<file path="src/rtl/pc_ras_unit.sv">
// pc_ras_unit: program counter with next-PC selection and a circular return-address stack
module pc_ras_unit #(
  parameter int WIDTH = 32,
  parameter logic [WIDTH-1:0] RESET_PC = '0,
  parameter int RAS_DEPTH = 4
) (
  input  logic             CLK,
  input  logic             RST,
  input  logic [2:0]       pc_select,
  input  logic [WIDTH-1:0] jump_data,
  input  logic             ihit,
  input  logic             dhit,
  output logic [WIDTH-1:0] imemaddr,
  output logic [WIDTH-1:0] rtn_addr,
  output logic             ras_empty,
  output logic             ras_full,
  output logic             ras_err
);
  localparam int PW = $clog2(RAS_DEPTH);
  localparam logic [PW:0] FULL = (PW+1)'(RAS_DEPTH);
  logic [WIDTH-1:0] r_pc;
  logic [WIDTH-1:0] r_stack [RAS_DEPTH];
  logic [PW-1:0]    r_wptr;
  logic [PW:0]      r_count;
  logic             r_err;
  logic             w_adv, w_call, w_ret;
  logic [WIDTH-1:0] w_top, w_next;
  assign w_adv     = ihit & ~dhit;
  assign w_call    = w_adv && pc_select == 3'd4;
  assign w_ret     = w_adv && pc_select == 3'd5;
  assign rtn_addr  = r_pc + WIDTH'(4);
  assign imemaddr  = r_pc;
  assign ras_empty = r_count == '0;
  assign ras_full  = r_count == FULL;
  assign ras_err   = r_err;
  assign w_top     = r_stack[r_wptr - 1'b1];
  // next-PC mux; reserved codes fall through to sequential, word alignment forced
  always_comb begin
    w_next = pc_select == 3'd1 ? rtn_addr + jump_data :
             (pc_select == 3'd2 || pc_select == 3'd3 || pc_select == 3'd4) ? jump_data :
             pc_select == 3'd5 ? (ras_empty ? jump_data : w_top) : rtn_addr;
    w_next[1:0] = 2'b00;
  end
  // stack storage is never cleared; the count alone defines which entries are valid
  always_ff @(posedge CLK)
    if (w_call) r_stack[r_wptr] <= rtn_addr;
  // PC, stack pointer, count and sticky error flag
  always_ff @(posedge CLK) begin
    if (RST) begin
      r_pc    <= RESET_PC;
      r_wptr  <= '0;
      r_count <= '0;
      r_err   <= 1'b0;
    end else if (w_adv) begin
      r_pc <= w_next;
      if (w_call) begin
        r_wptr  <= r_wptr + 1'b1;
        r_count <= ras_full ? r_count : r_count + 1'b1;
        r_err   <= r_err | ras_full;
      end else if (w_ret) begin
        r_wptr  <= ras_empty ? r_wptr : r_wptr - 1'b1;
        r_count <= ras_empty ? r_count : r_count - 1'b1;
        r_err   <= r_err | ras_empty;
      end
    end
  end
endmodule
</file>
<file path="config.mk">
export PLATFORM = ihp-sg13g2
export DESIGN_NAME = pc_ras_unit
export DESIGN_NICKNAME = d
export VERILOG_FILES = /design/src/rtl/pc_ras_unit.sv
export SDC_FILE = /design/constraint.sdc
export NUM_CORES = 1
export LEC_CHECK = 0
export BUFFER_PORTS_ARGS = -buffer_cell sg13g2_buf_4
export CORE_UTILIZATION = 55
export DETAILED_ROUTE_END_ITERATION = 10
export GPL_ROUTABILITY_DRIVEN = 0
export PLACE_DENSITY = 0.84
export SKIP_CTS_REPAIR_TIMING = 1
export SLEW_MARGIN = 20
export SYNTH_ARGS = -nofsm -noshare
export SYNTH_HDL_FRONTEND = slang
export SYNTH_SLANG_ARGS = --single-unit
</file>
<file path="constraint.sdc">
create_clock -name CLK -period 5.2 [get_ports CLK]
set_input_delay 0.78 -clock CLK [delete_from_list [all_inputs] [get_ports CLK]]
set_output_delay 0.78 -clock CLK [all_outputs]
set_load 0.01 [all_outputs]
</file>
==> flow_summary_export.csv, run 1 <==
group,metric,value,unit
status,outcome,"finished, violations left",
status,violations,"fanout limit",
critical_path,cp-start-kind,"flip-flop",
sta,setup_ws,1.50,ns
global_route,antenna_found_initial,0,
die,die-width,223,um
clocking,clockBufferDepth,3,
power,p_leak,872,nW
clocking,clkTransAtPathRegs,0.03,ns
cells_and_area,antenna_cells,0,
routing,drt-total-wl,45700,um
sta,skew,0.00540,ns
clocking,cts_buffers,49,
clocking,cts_tree,"built",
power,p_sw,0.661,mW
cells_and_area,final_util,0.669,
cells_and_area,fin_cells,1622,
sta,slew_headroom,0.797,
global_route,grt_pass1_vias,10191,
synthesis,ys_ff_latch,156,
placed_design,dp_hpwl,34200,um
cells_and_area,final_cell_mix,"nand2_1 (182), o21ai_1 (177), dfrbpq_1 (156), tiehi (156), buf_1 (118)",
die,std_cell_rows,49,
routing,route.detailed.drc,0,
synthesis,yosysTopAreaCell,"dfrbpq_1",
critical_path,arrival,2.92,ns
global_route,grt_max_degree,17,
power,p_comb_frac,0.100,
synthesis,synth_area_leaders,"dfrbpq_1 (39%), o21ai_1 (8.3%), nand2_1 (6.8%), mux4_1 (5.9%), a21oi_1 (5.3%)",
placed_design,dp.cells,1569,
power,swShare,0.193,
die,taps,0,
power,pwr-share-clk,0.390,
sta,hold_violations,0,
power,peakVddDrop,0.00486,V
min_path,min_path_type,"reg -> reg",
routing,ant_nets,0,
clocking,clk_latency,0.37,ns
critical_path,r2r_cells,15,
cells_and_area,post_route_cells_drive_above_1_share,0.0931,
sta,fmax,0.270,GHz
die,die_h,223,um
die,die_area,49500,um2
global_route,gr-total-overflow,0,
global_route,grt_pass1_wl,69900,um
sta,tns,0,ns
synthesis,yosysSeqAreaShare,0.395,
cells_and_area,nNetsFinal,1659,
sta,slew_violations,0,
power,p_seq_frac,0.510,
power,totalPowerFinal,3.43,mW
sta,period_minus_slack,3.70,ns
routing,drtPass1Iterations,5,
routing,vias_per_cell,6.66,
sta,min_period_over_period,0.712,
placed_design,dpl_cell_area,21700,um2
clocking,htreeDepth,5,
synthesis,syn_avg_cell_area,14.4,um2
clocking,clock_sinks,156,
power,p_int,2.76,mW
critical_path,endpoint_kind,"output port",
sta,holdWs,0.284,ns
critical_path,worst-path-max-fanout,8,
synthesis,syn_inst,1340,
synthesis,syn_area,19400,um2
sta,drv_fanout,1,
job,max-cap-violations,0,
critical_path,critPathRequiredTime,4.42,ns
routing,routedWlPerCell,28.2,um
placed_design,portBuffers,99,
critical_path,path_class,"reg -> out",
die,io_pins,106,
cells_and_area,design_area,23200,um2
global_route,grt.total_usage,0.121,
routing,drt_iter0_drc,983,
sta,finalSetupViolCount,0,
routing,vias,10803,
synthesis,synth_ff_type,"dfrbpq_1",
cells_and_area,syn_to_final_growth,19.9,%
sta,tightestPinTransition,0.508,ns
synthesis,ys_types,33,
min_path,hold_depth,2,
placed_design,dp_slack,1.49,ns
die,start_util,0.558,
synthesis,synth_top_cell_area_share,0.395,
clocking,root_buffer,"buf_8",
synthesis,yosysWarnings,1,
die,core,34700,um2
sta,rsz0062_at_grt,"false",
power,power_density,148,nW/um2
cells_and_area,mostFrequentLayoutCell,"nand2_1",
[area by class of cell]
type,instances,area [um2]
Clock buffer,49,1500
Clock inverter,4,21.8
Fill cell,1667,11500
Inverter,74,403
Multi-Input combinational cell,962,10200
Sequential cell,156,7640
Tie cell,160,1160
Timing Repair Buffer,217,2290
[layer usage]
| layer | part of all wire | routed length (um) | global-route usage | vias to the layer above |
|---|---|---|---|---|
| Metal1 | - | - | - | 5187 |
| Metal2 | 0.48 | 21800 | 0.301 | 4963 |
| Metal3 | 0.43 | 19800 | 0.186 | 648 |
| Metal4 | 0.089 | 4070 | 0.00878 | 5 |
| Metal5 | 0.0011 | 51 | 0 | - |
[cells in the mapped netlist, types with 4 or more instances]
master and count:
a22oi_1 35, buf_1 133, a21o_1 14, nand3_1 25
nand4_1 20, xor2_1 14, nor2b_1 8, a221oi_1 42
o21ai_1 177, dfrbpq_1 156, xnor2_1 59, nor4_1 10
mux2_1 20, nor2_1 112, a21oi_1 114, and2_1 19
nor3_1 29, inv_1 74, or2_1 8, mux4_1 30
and3_1 5, nand2_1 182, buf_2 9, and4_1 11
nand2b_1 19, or3_1 4
[power groups by stage]
stage | registers, mW | logic, mW | clock network [mW]
6_report | 1.75 | 0.342 | 1.34
5_1_grt | 1.75 | 0.376 | 1.39
4_1_cts | 1.75 | 0.334 | 1.33
3_5_place_dp | 1.76 | 0.329 | 0
3_3_place_gp | 1.76 | 0.320 | 0
2_1_floorplan | 1.75 | 0.226 | 0
[state kept, by name, indices dropped and copies added (netlist names)]
name      count
r_wptr        2
r_stack     120
ras_err       1
r_count       3
imemaddr     30
[worst max-delay path: stages (launching register included)]
cell      delay, ns
dfrbpq_1       0.24
buf_1          0.20
and4_1         0.35
and4_1         0.36
and3_1         0.20
nand4_1        0.29
nor2_1         0.17
nand3_1        0.13
xor2_1         0.42
inv_1          0.10
buf_4          0.10
[cell families after synthesis]
kind of cell,Yosys count,synth area share
simple gates,457,0.196
compound gates,382,0.197
buf+inv,220,0.0789
flops,156,0.395
xor+xnor,73,0.0548
mux,50,0.0778
other cells,2,0.000750
[final timing paths]
path | start | end | slack (ns)
setup / recovery | imemaddr[3] | rtn_addr[31] | 1.50
hold / removal | r_stack[3][11] | r_stack[3][11] | 0.28
setup reg to reg | imemaddr[3] | imemaddr[29] | 1.75
hold reg to reg | r_stack[3][11] | r_stack[3][11] | 0.28
No activity file was read; power rests on OpenSTA's default activity.
==> run 2: changes to the inputs <==
==> constraint.sdc (replaced) <==
create_clock -name CLK -period 3.6 [get_ports CLK]
set_input_delay 0.54 -clock CLK [delete_from_list [all_inputs] [get_ports CLK]]
set_output_delay 0.54 -clock CLK [all_outputs]
set_load 0.01 [all_outputs]
==> flow_summary_export.csv, run 2 (same netlist as run 1, synthesis figures left out) <==
group,metric,value,unit
status,outcome,"finished, violations left",
status,violations,"fanout limit",
die,die_h,223,um
critical_path,cp-start-kind,"flip-flop",
cells_and_area,top_register,"r_stack",
routing,drtPass1Iterations,5,
critical_path,r2r-end,"imemaddr[29]",
min_path,min_path_type,"reg -> reg",
cells_and_area,final_util,0.670,
clocking,cts_buffers,49,
critical_path,endpoint_kind,"flip-flop",
power,p_leak,866,nW
global_route,top_usage_layer,"Metal2",
global_route,gr-total-overflow,0,
critical_path,r2r-start,"imemaddr[3]",
die,die-width,223,um
routing,routedWlPerCell,28.4,um
critical_path,worst-path-max-fanout,5,
sta,drv_fanout,1,
clocking,root_buffer,"buf_8",
routing,drt_iter0_drc,927,
die,taps,0,
cells_and_area,mostFrequentLayoutCell,"nand2_1",
routing,route.detailed.drc,0,
placed_design,dpl_cell_area,21700,um2
clocking,clk_latency,0.37,ns
cells_and_area,design_area,23200,um2
global_route,metal3_usage,0.186,
die,core,34700,um2
min_path,hold-path-endpoint,"r_stack[1][23]",
clocking,clkTransAtPathRegs,0.03,ns
placed_design,dp_hpwl,35000,um
routing,ant_nets,0,
global_route,metal4_usage,0.00692,
cells_and_area,nNetsFinal,1664,
cells_and_area,final_cell_mix,"nand2_1 (182), o21ai_1 (177), dfrbpq_1 (156), tiehi (156), buf_1 (121)",
routing,drt-total-wl,46200,um
clocking,clockBufferDepth,3,
critical_path,arrival,3.41,ns
sta,rsz0062_at_grt,"false",
critical_path,r2r_slack,0.42,ns
cells_and_area,antenna_cells,0,
sta,slew_violations,0,
die,std_cell_rows,49,
sta,fmax,0.315,GHz
clocking,clock_sinks,156,
critical_path,path_class,"reg -> reg",
global_route,grt_pass1_vias,10134,
die,io_pins,106,
clocking,htreeDepth,5,
placed_design,portBuffers,99,
sta,period_minus_slack,3.18,ns
sta,hold_violations,0,
cells_and_area,post_route_cells_drive_above_1_share,0.0940,
sta,skew,0.00643,ns
die,start_util,0.558,
routing,vias,10706,
sta,tns,0,ns
global_route,grt_max_degree,17,
power,power_density,213,nW/um2
sta,finalSetupViolCount,0,
routing,vias_per_cell,6.58,
cells_and_area,syn_to_final_growth,20.1,%
global_route,use_metal2,0.312,
critical_path,r2r_cells,15,
clocking,cts_tree,"built",
cells_and_area,largest_register_ffs,120,
min_path,hp-start,"r_stack[1][23]",
sta,tightestPinTransition,0.748,ns
die,die_area,49500,um2
critical_path,critPathRequiredTime,3.83,ns
sta,slew_headroom,0.702,
min_path,hold_depth,2,
cells_and_area,n_fill_cell,1670,
global_route,grt_pass1_wl,71100,um
global_route,antenna_found_initial,0,
power,totalPowerFinal,4.95,mW
power,peakVddDrop,0.00384,V
global_route,grt.total_usage,0.123,
job,max-cap-violations,0,
sta,min_period_over_period,0.883,
run 2: cell count changes in the layout (fill, tap and decap cells not counted):
| cell | before | now |
|---|---|---|
| buf_2 | 0 | 2 |
| buf_1 | 118 | 121 |
run 2: power breakdown:
| group | switching (mW) | internal (mW) |
|---|---|---|
| sequential | 0.0493 | 2.47 |
| clock | 0.612 | 1.32 |
| combinational | 0.300 | 0.197 |
| total | 0.961 | 3.99 |
run 2: worst max path at each step:
stage	startpoint	to	slack (ns)
floorplan	jump_data[3]	imemaddr[29]	0.88
global placement	jump_data[3]	imemaddr[29]	0.43
detailed placement	jump_data[2]	imemaddr[29]	0.41
CTS	imemaddr[2]	rtn_addr[28]	0.42
global route	imemaddr[2]	rtn_addr[28]	0.19
finish	imemaddr[3]	imemaddr[29]	0.42
run 2: layout make-up:
class | instances | area [um2] | share of cell area
Clock buffer | 49 | 1500 | 0.0647
Clock inverter | 4 | 21.8 | 0.000937
Inverter | 74 | 403 | 0.0173
Multi-Input combinational cell | 962 | 10200 | 0.438
Sequential cell | 156 | 7640 | 0.329
Tie cell | 160 | 1160 | 0.0500
Timing Repair Buffer | 222 | 2330 | 0.100
run 2: metal layers:
| metal | routed length (um) | part of all wire |
|---|---|---|
| Metal2 | 22600 | 0.49 |
| Metal4 | 3590 | 0.078 |
| Metal3 | 19900 | 0.43 |
| Metal5 | 45 | 0.00097 |
run 2: critical path: stages (launching register included):
cell,delay (ns)
dfrbpq_1,0.23
buf_1,0.15
buf_1,0.14
a21o_1,0.12
o21ai_1,0.05
a221oi_1,0.39
o21ai_1,0.27
a221oi_1,0.23
nand4_1,0.28
a221oi_1,0.29
or3_1,0.18
nand3_1,0.08
a22oi_1,0.23
xor2_1,0.18
nand2_1,0.08
a221oi_1,0.14
run 2: metrics by stage:
step / hold WS [ns] / instances / setup WS, ns
after floorplan: 0.262 / 1498 / 0.885
after global routing: 0.297 / 1627 / 0.188
after CTS: 0.285 / 1627 / 0.422
after detailed placement: 0.276 / 1574 / 0.406
final: 0.284 / 1627 / 0.422
after global placement: 0.271 / 1574 / 0.429
==> run 3: changes to the inputs <==
--- a/config.mk
+++ b/config.mk
@@ -6,11 +6,10 @@
 export NUM_CORES = 1
 export LEC_CHECK = 0
 export BUFFER_PORTS_ARGS = -buffer_cell sg13g2_buf_4
-export CORE_UTILIZATION = 55
+export CORE_UTILIZATION = 56
 export DETAILED_ROUTE_END_ITERATION = 10
 export GPL_ROUTABILITY_DRIVEN = 0
-export PLACE_DENSITY = 0.84
-export SKIP_CTS_REPAIR_TIMING = 1
+export PLACE_DENSITY = 0.88
 export SLEW_MARGIN = 20
 export SYNTH_ARGS = -nofsm -noshare
 export SYNTH_HDL_FRONTEND = slang
==> flow_summary_export.csv, run 3 (same netlist as run 1, synthesis figures left out) <==
group,metric,value,unit
status,outcome,"finished, violations left",
die,start_util,0.576,
power,p_seq_frac,0.508,
min_path,hold_depth,2,
sta,finalSetupViolCount,0,
sta,tns,0,ns
sta,slew_violations,0,
die,io_pins,106,
placed_design,dpl_cell_area,21800,um2
clocking,cts_buffers,49,
cells_and_area,final_util,0.693,
power,power_density,214,nW/um2
sta,min_period_over_period,0.912,
power,peakVddDrop,0.00348,V
power,totalPowerFinal,4.97,mW
sta,tightestPinTransition,0.486,ns
cells_and_area,nNetsFinal,1671,
clocking,cts_resized,0,
routing,ant_nets,0,
critical_path,critPathRequiredTime,3.06,ns
clocking,clkTransAtPathRegs,0.03,ns
global_route,grt_max_degree,17,
sta,fmax,0.305,GHz
sta,rsz0062_at_grt,"false",
sta,holdWs,0.284,ns
min_path,min_path_type,"reg -> reg",
critical_path,path_class,"reg -> out",
cells_and_area,fin_cells,1634,
clocking,htreeDepth,5,
clocking,clk_latency,0.38,ns
critical_path,worst-path-max-fanout,8,
power,pwr-share-clk,0.391,
cells_and_area,antenna_cells,0,
status,violations,"fanout limit",
die,taps,0,
die,die_area,48800,um2
global_route,grt_pass1_vias,10319,
cells_and_area,top_register,"r_stack",
power,p_leak,807,nW
sta,period_minus_slack,3.28,ns
global_route,antenna_found_initial,0,
cells_and_area,syn_to_final_growth,20.3,%
placed_design,dp.cells,1581,
clocking,cts_tree,"built",
routing,drt_iter0_drc,1052,
die,std_cell_rows,48,
power,p_comb_frac,0.101,
cells_and_area,final_cell_mix,"nand2_1 (182), o21ai_1 (177), dfrbpq_1 (156), tiehi (156), buf_1 (130)",
critical_path,endpoint_kind,"output port",
clocking,clockBufferDepth,3,
power,p_int,3.99,mW
routing,vias_per_cell,6.83,
cells_and_area,largest_register_ffs,120,
routing,route.detailed.drc,0,
sta,hold_violations,0,
cells_and_area,mostFrequentLayoutCell,"nand2_1",
sta,setup_ws,0.317,ns
placed_design,portBuffers,99,
cells_and_area,post_route_cells_drive_above_1_share,0.0924,
sta,slew_headroom,0.806,
routing,drt-total-wl,47100,um
critical_path,r2r_cells,13,
clocking,cts_setup_buffers,0,
sta,drv_fanout,1,
global_route,grt_pass1_wl,71900,um
routing,drtPass1Iterations,5,
power,swShare,0.197,
sta,skew,0.0140,ns
placed_design,dp_slack,0.521,ns
power,p_sw,0.978,mW
critical_path,arrival,2.74,ns
clocking,cts-hold-fix-buffers,0,
global_route,grt.total_usage,0.127,
cells_and_area,design_area,23300,um2
die,die_h,221,um
global_route,gr-total-overflow,0,
job,max-cap-violations,0,
die,core,33600,um2
routing,routedWlPerCell,28.8,um
die,die-width,221,um
routing,vias,11163,
critical_path,cp-start-kind,"flip-flop",
placed_design,dp_hpwl,34800,um
clocking,root_buffer,"buf_8",
clocking,clock_sinks,156,
==> run 3: cell type report <==
cell class	instances	area, um2
fill	1524	10300
timing repair buffer	229	2380
clock inverter	4	21.8
tie	160	1160
multi-input combinational	962	10200
sequential	156	7640
inverter	74	403
clock buffer	49	1500
==> run 3: worst paths after layout <==
check | to | start | slack, ns
worst max-delay path | rtn_addr[31] | imemaddr[3] | 0.32
worst min-delay path | r_stack[3][6] | r_stack[3][6] | 0.28
worst max register to register | imemaddr[29] | imemaddr[3] | 0.43
worst min register to register | r_stack[3][6] | r_stack[3][6] | 0.28
==> run 3: power groups by stage <==
stage                     Combinational (mW)  Clock, mW  Sequential [mW]
final                                  0.503       1.95             2.52
after global routing                   0.548       2.02             2.53
after CTS                              0.489       1.94             2.52
after detailed placement               0.481          0             2.54
after global placement                 0.464          0             2.54
after floorplan                        0.327          0             2.52
==> run 3: routing by layer <==
layer,vias to the layer above,global-route usage,wire length (um)
Metal1,5214,-,-
Metal2,5161,0.327,22700
Metal4,24,0.00776,4350
Metal3,764,0.187,19800
Metal5,-,0,165
==> run 3: worst max-delay path, stage by stage, from the launching register on <==
cell	delay, ns
dfrbpq_1	0.25
buf_1	0.14
and4_1	0.30
and4_1	0.32
and3_1	0.25
nand4_1	0.36
nor2_1	0.18
nand3_1	0.12
xor2_1	0.28
inv_1	0.08
buf_4	0.09
